$ cat src/rtl/led7seg_scan4.sv
// Four-digit multiplexed seven-segment scanner with blanking gaps and frame-aligned value commit.
// Optional leading-zero suppression is enabled by defining LED7SEG_ZBLANK_EN.
module led7seg_scan4 #(
  parameter int DIV       = 1000,
  parameter int BLANK_CYC = 16
) (
  input  logic        CLK,
  input  logic        RST,
  input  logic [15:0] DATA,
  input  logic [3:0]  DP,
  input  logic        LOAD,
  output logic        ACK,
  output logic [7:0]  LED,
  output logic [3:0]  SA
);

  localparam int MAXC = (DIV > BLANK_CYC) ? DIV : BLANK_CYC;
  localparam int CW   = $clog2(MAXC + 1);

  typedef enum logic {BLANK, SHOW} state_t;

  state_t        state_reg;
  logic [CW-1:0] cnt_reg;
  logic [1:0]    idx_reg;
  logic [15:0]   act_data_reg, pend_data_reg;
  logic [3:0]    act_dp_reg, pend_dp_reg;
  logic          pend_valid_reg;

  logic          end_cnt, wrap, commit;
  logic [1:0]    tgt_idx;
  logic [15:0]   tgt_data;
  logic [3:0]    tgt_dp;
  logic [3:0]    nib;
  logic [6:0]    seg;
  logic          hide;
  logic [7:0]    show_led;
  logic [3:0]    show_sa;

  assign end_cnt = (cnt_reg <= CW'(1));
  assign wrap    = (state_reg == SHOW) && end_cnt && (idx_reg == 2'd3);
  assign commit  = wrap && pend_valid_reg;

  // The next lit digit: the following one when leaving SHOW, otherwise the current one.
  // Its data must already reflect a commit happening on the same edge.
  always_comb begin
    tgt_idx  = (state_reg == SHOW) ? idx_reg + 2'd1 : idx_reg;
    tgt_data = commit ? pend_data_reg : act_data_reg;
    tgt_dp   = commit ? pend_dp_reg : act_dp_reg;
    nib      = tgt_data[{tgt_idx, 2'b00} +: 4];
    case (nib)
      4'h0: seg = 7'b1000000;
      4'h1: seg = 7'b1111001;
      4'h2: seg = 7'b0100100;
      4'h3: seg = 7'b0110000;
      4'h4: seg = 7'b0011001;
      4'h5: seg = 7'b0010010;
      4'h6: seg = 7'b0000010;
      4'h7: seg = 7'b1111000;
      4'h8: seg = 7'b0000000;
      4'h9: seg = 7'b0010000;
      4'hA: seg = 7'b0001000;
      4'hB: seg = 7'b0000011;
      4'hC: seg = 7'b1000110;
      4'hD: seg = 7'b0100001;
      4'hE: seg = 7'b0000110;
      default: seg = 7'b0001110;
    endcase
    hide = 1'b0;
`ifdef LED7SEG_ZBLANK_EN
    case (tgt_idx)
      2'd3:    hide = (tgt_data[15:12] == 4'h0) && (tgt_dp[3] == 1'b0);
      2'd2:    hide = (tgt_data[15:8] == 8'h00) && (tgt_dp[3:2] == 2'b00);
      2'd1:    hide = (tgt_data[15:4] == 12'h000) && (tgt_dp[3:1] == 3'b000);
      default: hide = 1'b0;
    endcase
`endif
    if (hide) begin
      show_led = 8'hFF;
      show_sa  = 4'hF;
    end else begin
      show_led = {~tgt_dp[tgt_idx], seg};
      show_sa  = ~(4'b0001 << tgt_idx);
    end
  end

  always_ff @(posedge CLK) begin
    if (RST) begin
      state_reg      <= BLANK;
      cnt_reg        <= CW'(BLANK_CYC);
      idx_reg        <= 2'd0;
      act_data_reg   <= 16'h0000;
      act_dp_reg     <= 4'h0;
      pend_data_reg  <= 16'h0000;
      pend_dp_reg    <= 4'h0;
      pend_valid_reg <= 1'b0;
      ACK            <= 1'b0;
      LED            <= 8'hFF;
      SA             <= 4'hF;
    end else begin
      ACK <= 1'b0;
      // Commit reads the old pending contents; a coincident LOAD refills it afterwards.
      if (commit) begin
        act_data_reg   <= pend_data_reg;
        act_dp_reg     <= pend_dp_reg;
        pend_valid_reg <= 1'b0;
        ACK            <= 1'b1;
      end
      if (LOAD) begin
        pend_data_reg  <= DATA;
        pend_dp_reg    <= DP;
        pend_valid_reg <= 1'b1;
      end
      case (state_reg)
        BLANK: begin
          if (end_cnt) begin
            state_reg <= SHOW;
            cnt_reg   <= CW'(DIV);
            LED       <= show_led;
            SA        <= show_sa;
          end else begin
            cnt_reg <= cnt_reg - CW'(1);
          end
        end
        default: begin
          if (end_cnt) begin
            idx_reg <= idx_reg + 2'd1;
            if (BLANK_CYC == 0) begin
              cnt_reg <= CW'(DIV);
              LED     <= show_led;
              SA      <= show_sa;
            end else begin
              state_reg <= BLANK;
              cnt_reg   <= CW'(BLANK_CYC);
              LED       <= 8'hFF;
              SA        <= 4'hF;
            end
          end else begin
            cnt_reg <= cnt_reg - CW'(1);
          end
        end
      endcase
    end
  end

endmodule

$ cat config.mk
export PLATFORM = asap7
export DESIGN_NAME = led7seg_scan4
export DESIGN_NICKNAME = d
export VERILOG_FILES = /design/src/rtl/led7seg_scan4.sv
export SDC_FILE = /design/constraint.sdc
export NUM_CORES = 1
export LEC_CHECK = 0
export CORE_MARGIN = 0.75
export CORE_UTILIZATION = 40
export CORNER = WC
export CTS_CLUSTER_SIZE = 28
export DETAILED_ROUTE_END_ITERATION = 8
export DONT_BUFFER_PORTS = 1
export PLACE_DENSITY = 0.53
export SLEW_MARGIN = 30
export SYNTH_ARGS = -nofsm -noshare
export SYNTH_HDL_FRONTEND = slang
export SYNTH_SLANG_ARGS = --single-unit
$ cat constraint.sdc
# times in ps, capacitances in fF
create_clock -name CLK -period 740 [get_ports CLK]
set_input_delay 222 -clock CLK [delete_from_list [all_inputs] [get_ports CLK]]
set_output_delay 222 -clock CLK [all_outputs]
set_load 3 [all_outputs]
* After elaboration in Yosys (flattened, before gate mapping) *
Memories as Yosys holds them, arrays and structs flattened.
Index checks and enable logic that the tools add are counted.

word-level totals
  memories = 1
  bits in registers = 67
  output and inout bits = 13
  ROM bits = 112
  latch bits = 0
  logic and storage cells = 46
  RAM bits = 0

memory list
  name              words  width  read ports  clocked after Yosys merged registers in  write ports  RTL line  RTL
  (name not given)  16     7      1           0                                        0            50        case (nib)

operators by class
  bitwise logic cells = 2
  equality and inequality tests = 1
  $mul = 0
  reductions and logical operators = 5
  multiplexer cells = 20
  add/subtract/negate cells = 2
  shifts and indexed selects = 2
  div/mod/pow operators = 0
  magnitude comparators = 2

operators by type and width
  cell                                                        number
  2-to-1 mux 10 bit                                           3
  2-to-1 mux 8 bit                                            3
  2-to-1 mux 16 bit                                           1
  2-to-1 mux 4 bit                                            4
  indexed part select 16 x 5 -> 4 bit                         1
  <= comparator 10 x 1 -> 1 bit, second input constant        1
  subtractor 10 x 1 -> 10 bit, second input constant          1
  2-to-1 mux 1 bit                                            7
  NOT 4 bit                                                   1
  << shifter 1 x 2 -> 4 bit, first input constant             1
  logical AND 1 bit                                           3
  less-than comparator 2 x 3 -> 1 bit, second input constant  1
  adder 2 x 1 -> 2 bit, second input constant                 1
  binary-select mux 1 bit (select 2 bit)                      1
  == test 2 bit, second input constant                        1
  2-to-1 mux 2 bit                                            1
  AND reduction 2 bit                                         1
  nonzero test 2 bit                                          1
  NOT 1 bit                                                   1

* Longest topological paths before layout *
Gate-level depths: netlist (run 1).

  depth in word-level cells = 10
  mapped depth = 9

* Least setup slack after synthesis (run 1) *
OpenSTA, ideal clock, no wires.

  path type = reg-to-reg
  from = register idx_reg[0]
  to = register LED[0]
  period minus slack after synthesis = 529.9 ps
  data arrival time = 501.3 ps
  stages on the path, launching flop included = 10
  setup time = 28.6 ps
  required time = 711.4 ps
  setup slack = 210.1 ps
  path buffers = 2
  cells stage by stage = DFFHQNx1 -> BUFx6f -> OR4x2 -> NOR2x2 -> BUFx6f -> AO221x1 -> AO31x2 -> AO211x2 -> AND5x1 -> AO211x2

between the ends
  longest elaborated chain between the ends = 8

ends and longest elaborated chain
  what                                     RTL line  RTL
  from (decl)                              24        logic [1:0] idx_reg;
  from (signal assigned)                   126       idx_reg <= idx_reg + 2'd1;
  == test 2 bit                            40        assign wrap = (state_reg == SHOW) && end_cnt && (idx_reg == 2'd3);
  logical AND 1 bit                        40
  logical AND 1 bit                        41        assign commit = wrap && pend_valid_reg;
  2-to-1 mux 16 bit                        n/a
  indexed part select 16 x 5 -> 4 bit (*)  49        nib = tgt_data[{tgt_idx, 2'b00} +: 4];
  memory (16 x 7 bit) (*)                  n/a
  2-to-1 mux 8 bit (*)                     115       if (end_cnt) begin
  2-to-1 mux 8 bit (*)                     113       case (state_reg)
  to (signal assigned)                     118       LED <= show_led;
  to (signal assigned)                     129       LED <= show_led;
  to (decl)                                13        output logic [7:0] LED,

Every way passes the cells marked *; elsewhere a longest branch is shown, timed or not. The select of a mux whose other input is x is not followed.
A chain may end at the register's enable or synchronous reset.

* Worst setup path in the final report (run 1) *
  from = register state_reg
  to = register LED[0]

between the ends
  longest elaborated chain between the ends = 8

ends and longest elaborated chain
  what                                 RTL line  RTL
  from (decl)                          22        state_t state_reg;
  from (signal assigned)               88        state_reg <= BLANK;
  from (signal assigned)               116       state_reg <= SHOW;
  from (signal assigned)               132       state_reg <= BLANK;
  logical AND 1 bit (2 in series)      40
  logical AND 1 bit                    41
  2-to-1 mux 16 bit                    n/a
  indexed part select 16 x 5 -> 4 bit  49
  memory (16 x 7 bit)                  n/a
  2-to-1 mux 8 bit                     115
  2-to-1 mux 8 bit (*)                 113

Marks and branches as above.

==> results of run 1 <==
[critical path: stages (launching register included)]
cell	delay [ps]
DFFHQNx1	131
OR3x1	108
AND2x2	80
OR4x1	68
AO31x2	42
NAND2x1	53
AND5x1	72
AO211x2	37
[cell usage in the layout (no fill, tap or decap), drive strengths merged]
master,n
NAND3,1
OR4,2
AO221,8
BUF,17
XNOR2,4
OR3,15
AO211,3
AO21,11
OR2,2
AND4,5
AND5,2
AND3,22
AO31,10
DFFHQN,67
AOI21,8
INV,49
OAI21,1
OA33,4
AND2,11
NOR2,11
OA31,6
AOI211,1
AOI22,4
OA211,48
OA21,10
XOR2,5
AO32,4
NAND2,46
[cell families (layout without fill, tap and decap cells)]
kind of cell	after synthesis	count (layout)	synth area share [%]
XOR/XNOR	9	9	2.64
buffers and inverters	109	66	12.8
AO/OA/AOI/OAI	118	118	29.2
AND/OR/NAND/NOR	117	117	19.6
flip-flops	67	67	35.7
[path summary, 6_finish.rpt]
| kind | to | slack [ps] | cells after the start |
|---|---|---|---|
| worst max-delay path | LED[0]$_SDFFE_PP1P_ | 126 | 7 |
| worst min-delay path | SA[3]$_SDFFE_PP1P_ | 79 | 1 |
| worst max register to register | LED[0]$_SDFFE_PP1P_ | 126 | 7 |
| worst min register to register | SA[3]$_SDFFE_PP1P_ | 79 | 1 |
[cells in the mapped netlist, types with 6 or more instances]
cell      count
AND3x1       22
AO31x2       10
OR3x1        15
OA21x2       10
AOI21x1       8
AO221x1       8
NOR2x1       10
NAND2x1      44
OA211x2      48
INVx1        47
DFFHQNx1     67
AO21x1       11
AND2x2       11
BUFx2        57
OA31x2        6
[per-stage QoR]
step / setup slack, ps / std cells
CTS: 127 / 463
global placement: 137 / 447
global route: 108 / 463
detailed placement: 129 / 447
floorplan: 210 / 420
finish: 126 / 463
[where the power goes]
part	total, mW	internal, mW	switching (mW)
clock network	0.0616	0.0311	0.0305
registers	0.115	0.105	0.0105
logic	0.115	0.0548	0.0599
[area by class of cell]
| class | count | area share [%] |
|---|---|---|
| Multi-Input combinational cell | 244 | 51.8 |
| Sequential cell | 67 | 36.0 |
| Tap cell | 86 | 4.62 |
| Inverter | 47 | 3.84 |
| Clock buffer | 14 | 2.93 |
| Timing Repair Buffer | 3 | 0.430 |
| Clock inverter | 2 | 0.349 |
[per-layer routing]
| metal | part of all wire [%] | vias to the layer above | GRT usage [%] |
|---|---|---|---|
| M1 | - | 1342 | - |
| M2 | 47 | 1770 | 15.7 |
| M3 | 44 | 123 | 11.2 |
| M4 | 6.2 | 32 | 2.32 |
| M5 | 3.4 | 0 | 3.15 |
| M6 | 0 | 0 | 0 |
| M7 | 0 | - | 0 |
==> qor.csv, run 1 <==
stage;metric;value;unit
place;# port buffers;0;
timing;fin. max-slew vios;0;
route;DR WL/cell;1.96;um
power;Lkg Pwr;642;nW
setup_path;WP data arrival;687;ps
layout;Final Util;40.1;%
setup_path;Setup CP Type;reg -> reg;
timing;unrepaired setup endpoints after global routing;false;
die;core area;135;um^2
clocking;CTS tree;done;
synthesis;Cell Area, Synth;54.7;um^2
route;M3 routed WL;395;um
clocking;Skew-Pair Late Insertion Delay;93;ps
outcome;outcome;complete, no violations;
route;DRC viols;0;
synthesis;asr flop ratio synth;0;%
global_routing;grt total ovfl;0;
global_routing;largest net degree at the start of global routing;42;
clocking;clk root buf;BUFx4;
power;Power Total;0.292;mW
synthesis;FF+latch count, synth;67;
timing;Fmax achieved;1.63;GHz
route;final WL;907;um
synthesis;synth unique cells;35;
clocking;clock transition at the registers of the reported paths;33;ps
worst_hold_path;HP Start;SA[3]$_SDFFE_PP1P_;
die;initial core utilization;40.4;%
route;via count;3267;
layout;Layout area overhead;-0.773;%
synthesis;top area cells in the synthesized netlist;DFFHQNx1 36%, OA211x2 10%, BUFx2 7.6%, NAND2x1 7.0%, AO31x2 4.3%;
layout;fillers;650;
route;M4 WL;56;um
synthesis;Synthesized Nets;443;
timing;Final period util;82.9;%
synthesis;Yosys top cell by area;DFFHQNx1;
place;Post-DP HPWL;640;um
place;Final Wtd Congestion;0.564;
clocking;Post-CTS Setup Inserts;0;
clocking;CTS Hold Bufs;0;
route;initial DRC count;84;
layout;Storage cell area;19.5;um^2
route;1st-pass router iterations;4;
power;maximum vdd ir drop;1.69;mV
die;DIE AREA;174;um^2
layout;share of layout cells above drive strength 1;33.7;%
layout;post-route cell area;54.3;um^2
timing;Worst slew margin;35.6;%
setup_path;crit end category;register;
die;Die W;13.2;um
clocking;clock buffer depth;2;
synthesis;Ys Warns;1;
die;Rows;43;
timing;Fin Setup TNS;0;ps
setup_path;Setup crit start;state_reg$_SDFF_PP0_;
place;dpl cell area;52.5;um^2
layout;footprint of the multi-input gates;28.1;um^2
timing;# setup viols final;0;
flow_run;max cap viols;0;
clocking;post_cts resized;0;
clocking;Clock Sinks;67;
setup_path;Crit Path Max Fanout;14;
synthesis;sequential share of the synthesized area;35.7;%
synthesis;post-synth top area share;35.7;%
global_routing;total global-route track usage;6.55;%
synthesis;Syn Area/Cell;0.130;um^2
worst_hold_path;Hold Crit Class;reg -> reg;
timing;final hold slack;78.6;ps
synthesis;most common flop cell mapped by yosys;DFFHQNx1;
clocking;TritonCTS buffer count;9;
global_routing;first-pass GRT wire length;1440;um
synthesis;Synth Instances;420;
route;WL M2;424;um
layout;layout net count;395;
die;io pins;36;
global_routing;number of global-route vias before repair;3027;
timing;clock skew;5.84;ps
layout;Ant. Diodes;0;
setup_path;Critical Path Source Type;register;
timing;Fin. Hold Viols;0;
setup_path;CP required;813;ps
clocking;htree depth;3;
die;Die Y;13.2;um
setup_path;FF-to-FF Start;state_reg$_SDFF_PP0_;
timing;actual slew at the worst max-slew pin;206;ps
route;vias per cell;7.06;
power;PwrDens;5380;mW/mm^2
route;DRT antenna net count;0;
timing;minimum clock period after layout;614;ps
(Power assumes the default switching activity.)
==> run 2, diff against run 1 <==
Settings changed: ABC_AREA set to 1.
Clock period 740 ps to 640 ps, I/O delays scaled along.
==> run 2 against run 1 <==
Compared with the run above:
- combinational power fell by 18%
- hold slack got worse by 1.0 ps
- largest cell class unchanged
- global-route usage rose by 0.55 points
==> qor.csv, run 2 <==
stage;metric;value;unit;change
setup_path;WP data arrival;671;ps;-16 ps
setup_path;crit end category;register;;
die;Die W;13.3;um;+0.43%
route;DRC viols;0;;unchanged
outcome;outcome;complete, no violations;;
layout;Ant. Diodes;0;;unchanged
synthesis;top area cells in the synthesized netlist;DFFHQNx1 35%, AOI21x1 8.9%, OA21x2 8.5%, OAI21x1 7.6%, INVx1 5.1%;;
global_routing;number of global-route vias before repair;3189;;+5.4%
clocking;Post-CTS Setup Inserts;0;;unchanged
layout;Final Util;43.5;%;+3.4 points
timing;fin. max-slew vios;0;;unchanged
power;Lkg Pwr;732;nW;+14%
setup_path;Worst setup endpoint;LED[0]$_SDFFE_PP1P_;;
place;# port buffers;0;;unchanged
flow_run;max cap viols;0;;unchanged
setup_path;reg2reg path depth;14;;+7
timing;# setup viols final;0;;unchanged
route;via count;3408;;+4.3%
layout;commonest non-fill, non-tap cells in the layout;67 x DFFHQNx1, 64 x INVx1, 46 x OA21x2;;
place;Post-DP HPWL;704;um;+10%
die;Die Y;13.3;um;+0.43%
layout;layout net count;458;;+16%
power;PwrDens;5420;mW/mm^2;+0.70%
setup_path;R2R Path End;LED[0]$_SDFFE_PP1P_;;
route;M3 routed WL;425;um;+7.6%
global_routing;total global-route track usage;7.10;%;+0.55 points
power;Power Total;0.321;mW;+9.8%
setup_path;Setup CP Type;reg -> reg;;
global_routing;largest net degree at the start of global routing;28;;-33%
setup_path;most frequent CP cell;NOR2x1;;
synthesis;most frequent cells after synthesis;67 x DFFHQNx1, 65 x INVx1, 46 x OA21x2;;
synthesis;Syn Area/Cell;0.127;um^2;-2.5%
synthesis;Synth Instances;435;;+3.6%
die;initial core utilization;40.6;%;+0.21 points
synthesis;Synthesized Nets;458;;+3.4%
synthesis;Cell Area, Synth;55.2;um^2;+0.99%
timing;final hold slack;77.6;ps;-1.01 ps
clocking;clock buffer depth;2;;unchanged
synthesis;most common flop cell mapped by yosys;DFFHQNx1;;
global_routing;first-pass GRT wire length;1560;um;+8.2%
route;1st-pass router iterations;3;;-1
setup_path;Reg2Reg Setup Slack;40;ps;-86 ps
die;io pins;36;;unchanged
clocking;clk root buf;BUFx4;;
timing;Fin Setup TNS;0;ps;unchanged
synthesis;asr flop ratio synth;0;%;unchanged
power;maximum vdd ir drop;1.79;mV;+5.6%
timing;Fmax achieved;1.67;GHz;+2.4%
route;WL M2;427;um;+0.71%
layout;Layout area overhead;7.15;%;
clocking;Skew-Pair Late Insertion Delay;94;ps;about the same
clocking;CTS Hold Bufs;0;;unchanged
clocking;Clock Sinks;67;;unchanged
clocking;CTS tree;done;;
layout;share of layout cells above drive strength 1;26.8;%;-6.9 points
setup_path;FF-to-FF Start;idx_reg[1]$_SDFFE_PP0P_;;
timing;minimum clock period after layout;600;ps;-14.1 ps
clocking;TritonCTS buffer count;9;;unchanged
synthesis;post-synth top area share;35.4;%;-0.35 points
route;final WL;940;um;+3.6%
timing;Fin. Hold Viols;0;;unchanged
setup_path;worst-path cell chain;NOR2x2 -> AND2x2 -> INVx5 -> BUFx3 -> OAI21x1 -> INVx1 -> OAI21x1 -> AOI21x1 -> NOR2x2 -> NOR2x1 -> NOR2x1 -> NOR2x1 -> NAND2x1 -> AOI21x1;;
die;Rows;43;;unchanged
timing;Worst slew margin;44.0;%;+8.4 points
route;initial DRC count;43;;-49%
synthesis;sequential share of the synthesized area;35.4;%;-0.35 points
synthesis;most numerous cell in the Yosys netlist;DFFHQNx1;;
synthesis;synth unique cells;31;;-11%
clocking;clock transition at the registers of the reported paths;34;ps;about the same
setup_path;Crit path largest cell delay;114;ps;-17 ps
synthesis;FF+latch count, synth;67;;unchanged
timing;unrepaired setup endpoints after global routing;false;;
setup_path;slowest CP cell;DFFHQNx1;;
timing;Final period util;93.7;%;+11 points
route;M4 WL;61;um;+8.9%
route;DRT antenna net count;0;;unchanged
die;DIE AREA;176;um^2;+0.87%
route;DR WL/cell;1.79;um;-8.8%
setup_path;Setup crit start;idx_reg[1]$_SDFFE_PP0P_;;
die;core area;136;um^2;+0.46%
global_routing;grt total ovfl;0;;unchanged
layout;fillers;681;;+4.8%
route;vias per cell;6.48;;-8.2%
timing;clock skew;6.59;ps;+0.759 ps
setup_path;Critical Path Source Type;register;;
setup_path;CP required;711;ps;-102 ps
synthesis;Ys Warns;1;;unchanged
layout;leading cell type in the layout, fill and taps excluded;DFFHQNx1;;
synthesis;Yosys top cell by area;DFFHQNx1;;
clocking;htree depth;3;;unchanged
clocking;post_cts resized;0;;unchanged
worst_hold_path;Hold Crit Class;reg -> reg;;
place;Final Wtd Congestion;0.521;;-7.6%
timing;actual slew at the worst max-slew pin;179;ps;-26.8 ps
setup_path;Crit Path Max Fanout;20;;+6
## run 2: layout make-up
type	count	area [um^2]	area share, %
inverter	67	3.02	5.10
clock inverter	2	0.175	0.296
multi-input combinational	276	30.5	51.5
clock buffer	14	2.41	4.06
timing repair buffer	14	1.08	1.82
sequential	67	19.5	33.0
tap	86	2.51	4.24
## run 2: metal layers
| layer | vias up | track usage [%] | share of wire [%] |
|---|---|---|---|
| M1 | 1422 | - | - |
| M2 | 1823 | 16.8 | 45 |
| M3 | 143 | 12.7 | 45 |
| M4 | 20 | 2.83 | 6.5 |
| M5 | 0 | 2.61 | 2.8 |
| M6 | 0 | 0 | 0 |
| M7 | - | 0 | 0 |
## run 2: worst min-delay path by stage
stage	to	startpoint	depth (start not counted)	slack (ps)
final	LED[4]$_SDFFE_PP1P_	LED[4]$_SDFFE_PP1P_	1	78
after global routing	act_data_reg[2]$_SDFF_PP0_	RST	1	78
after CTS	LED[4]$_SDFFE_PP1P_	LED[4]$_SDFFE_PP1P_	1	78
after detailed placement	LED[4]$_SDFFE_PP1P_	LED[4]$_SDFFE_PP1P_	1	78
after global placement	LED[4]$_SDFFE_PP1P_	LED[4]$_SDFFE_PP1P_	1	78
after floorplan	LED[6]$_SDFFE_PP1P_	LED[6]$_SDFFE_PP1P_	1	75
## run 2: power breakdown
group | leakage [nW] | internal [mW] | switching (mW)
registers | 188 | 0.117 | 0.0113
clock network | 50.2 | 0.0608 | 0.0370
logic | 493 | 0.0401 | 0.0535
total | 732 | 0.218 | 0.102
## run 2: logic make-up (layout without fill, tap and decap cells)
group | Yosys count | count (layout) | synth area share [%]
and+or+nand+nor | 116 | 116 | 22.6
AOI/OAI and AO/OA | 153 | 153 | 30.5
xor gates and xnor gates | 7 | 7 | 2.03
buffers and inverters | 92 | 97 | 9.47
DFF | 67 | 67 | 35.4
## run 2: per-stage QoR
step / cells / setup WS [ps] / area [um^2]
floorplan: 435 / 92.5 / 55.2
global placement: 510 / 50.3 / 56.6
detailed placement: 510 / 43.8 / 56.6
CTS: 526 / 39.3 / 59.2
global route: 526 / 9.88 / 59.2
finish: 526 / 40.5 / 59.2
## run 2: worst max-delay path: cells and delay by family, from the launching register on
kind                   cells  cell delay [ps]
AOI/OAI and AO/OA          4              107
buffers and inverters      3              120
DFF                        1              114
and+or+nand+nor            7              230
==> run 3, diff against run 2 <==
Clock period 640 ps to 633 ps, I/O delays scaled along.
==> run 3 against run 2 <==
Compared with the run above:
- critical path type unchanged
- core utilization shrank 0.56 points
- register-to-register slack lost 3 ps
- clock-buffer cell count grew 1
- power shrank 8.9%
- flip-flop and latch count is the same
- global-route usage is essentially flat
- sequential power is essentially flat
- final cell count grew 0.38%
==> qor.csv, run 3 (synthesis gave the netlist of run 2 again) <==
stage;metric;value;unit;change
layout;fin cells;528;;+0.38%
die;core area;136;um^2;unchanged
clocking;htree depth;3;;unchanged
die;Rows;43;;unchanged
route;1st-pass router iterations;2;;-1
die;DIE AREA;176;um^2;unchanged
die;Die W;13.3;um;unchanged
place;# port buffers;0;;unchanged
route;vias per cell;6.47;;-0.14%
die;Die Y;13.3;um;unchanged
clocking;clock transition at the registers of the reported paths;32;ps;-3 ps
power;Lkg Pwr;715;nW;-2.3%
setup_path;most frequent CP cell;NOR2x1;;
die;io pins;36;;unchanged
layout;share of layout cells above drive strength 1;27.1;%;+0.33 points
setup_path;Crit path largest cell delay;112;ps;-2 ps
timing;actual slew at the worst max-slew pin;178;ps;-0.888 ps
clocking;Clock Sinks;67;;unchanged
timing;setup ws final;37.7;ps;-2.83 ps
timing;final hold slack;78.0;ps;+0.375 ps
route;final WL;949;um;+0.96%
setup_path;Crit Path Max Fanout;20;;unchanged
clocking;post_cts resized;0;;unchanged
layout;Layout area overhead;5.78;%;
timing;clock skew;5.86;ps;-0.732 ps
route;DRC viols;0;;unchanged
power;Power Total;0.292;mW;-8.9%
global_routing;grt total ovfl;0;;unchanged
power;maximum vdd ir drop;1.74;mV;-2.7%
layout;Ant. Diodes;0;;unchanged
place;Final Wtd Congestion;0.519;;-0.35%
clocking;CTS Hold Bufs;0;;unchanged
setup_path;Critical Path Source Type;register;;
setup_path;crit end category;register;;
clocking;TritonCTS buffer count;9;;unchanged
clocking;Skew-Pair Late Insertion Delay;93;ps;about the same
layout;footprint of the multi-input gates;30.5;um^2;unchanged
layout;Final Util;43.0;%;-0.56 points
timing;Fin Setup TNS;0;ps;unchanged
outcome;outcome;complete, no violations;;
layout;commonest non-fill, non-tap cells in the layout;67 x DFFHQNx1, 64 x INVx1, 46 x OA21x2;;
place;DP Cell Count;512;;+0.39%
layout;fillers;696;;+2.2%
timing;Worst slew margin;44.3;%;+0.28 points
place;dpl cell area;56.8;um^2;+0.39%
layout;layout net count;460;;+0.44%
clocking;clock buffer depth;2;;unchanged
worst_hold_path;Hold Crit Class;reg -> reg;;
route;via count;3416;;+0.23%
timing;fin. max-slew vios;0;;unchanged
global_routing;first-pass GRT wire length;1560;um;+0.13%
setup_path;CP required;704;ps;-7 ps
timing;# setup viols final;0;;unchanged
place;Place WS;41.2;ps;-2.66 ps
clocking;CTS tree;done;;
route;DRT antenna net count;0;;unchanged
place;Post-DP HPWL;703;um;-0.18%
setup_path;slowest CP cell;DFFHQNx1;;
route;DR WL/cell;1.80;um;+0.58%
layout;Storage cell area;19.5;um^2;unchanged
timing;Fin. Hold Viols;0;;unchanged
setup_path;worst-path cell chain;NOR2x2 -> AND2x2 -> INVx5 -> BUFx3 -> OAI21x1 -> INVx1 -> OAI21x1 -> AOI21x1 -> NOR2x2 -> NOR2x1 -> NOR2x1 -> NOR2x1 -> NAND2x1 -> AOI21x1;;
layout;post-route cell area;58.4;um^2;-1.3%
timing;Fmax achieved;1.68;GHz;+0.70%
global_routing;number of global-route vias before repair;3106;;-2.6%
clocking;Post-CTS Setup Inserts;0;;unchanged
setup_path;CP top delay family;simple AND/OR/NAND/NOR gates;;
setup_path;Setup CP Type;reg -> reg;;
global_routing;total global-route track usage;7.08;%;-0.023 points
setup_path;Crit path buffers/inverters;3;;unchanged
global_routing;largest net degree at the start of global routing;28;;unchanged
layout;leading cell type in the layout, fill and taps excluded;DFFHQNx1;;
clocking;clk root buf;BUFx4;;
timing;Final period util;94.0;%;+0.38 points
route;initial DRC count;66;;+53%
die;initial core utilization;40.6;%;unchanged
flow_run;max cap viols;0;;unchanged
timing;unrepaired setup endpoints after global routing;false;;
setup_path;WP data arrival;667;ps;-4 ps
timing;minimum clock period after layout;595;ps;-4.17 ps
power;PwrDens;5000;mW/mm^2;-7.7%
## run 3: worst reg2reg max path: cells and delay by family (launching register included)
kind | cells | stage delay, ps
AO/OA/AOI/OAI | 4 | 114
buffers and inverters | 3 | 123
flip-flops | 1 | 112
AND/OR/NAND/NOR | 7 | 226
## run 3: layout make-up
type,count,area share [%]
Clock inverter,1,0.125
Sequential cell,67,33.4
Multi-Input combinational cell,276,52.1
Tap cell,86,4.29
Clock buffer,15,2.62
Inverter,67,5.16
Timing Repair Buffer,16,2.22
## run 3: power breakdown
| group | internal (mW) | switching, mW | total, mW | leakage [nW] |
|---|---|---|---|---|
| logic | 0.0405 | 0.0547 | 0.0958 | 501 |
| registers | 0.119 | 0.0111 | 0.130 | 188 |
| clock network | 0.0326 | 0.0339 | 0.0666 | 25.8 |
| total | 0.192 | 0.0998 | 0.292 | 715 |
## run 3: final timing paths
path | startpoint | end | slack (ps) | cells after the start
min reg2reg | LED[4]$_SDFFE_PP1P_ | LED[4]$_SDFFE_PP1P_ | 78 | 1
max reg2reg | idx_reg[0]$_SDFFE_PP0P_ | LED[0]$_SDFFE_PP1P_ | 38 | 14
min | LED[4]$_SDFFE_PP1P_ | LED[4]$_SDFFE_PP1P_ | 78 | 1
max | idx_reg[0]$_SDFFE_PP0P_ | LED[0]$_SDFFE_PP1P_ | 38 | 14
## run 3: per-layer routing
| layer | global-route usage (%) | part of all wire [%] | vias to the layer above | wire length [um] |
|---|---|---|---|---|
| M1 | - | - | 1426 | - |
| M2 | 17.7 | 48 | 1848 | 451 |
| M3 | 12.1 | 44 | 122 | 415 |
| M4 | 3.19 | 6.6 | 20 | 63 |
| M5 | 1.85 | 1.9 | 0 | 18 |
| M6 | 0 | 0 | 0 | 0 |
| M7 | 0 | 0 | - | 0 |
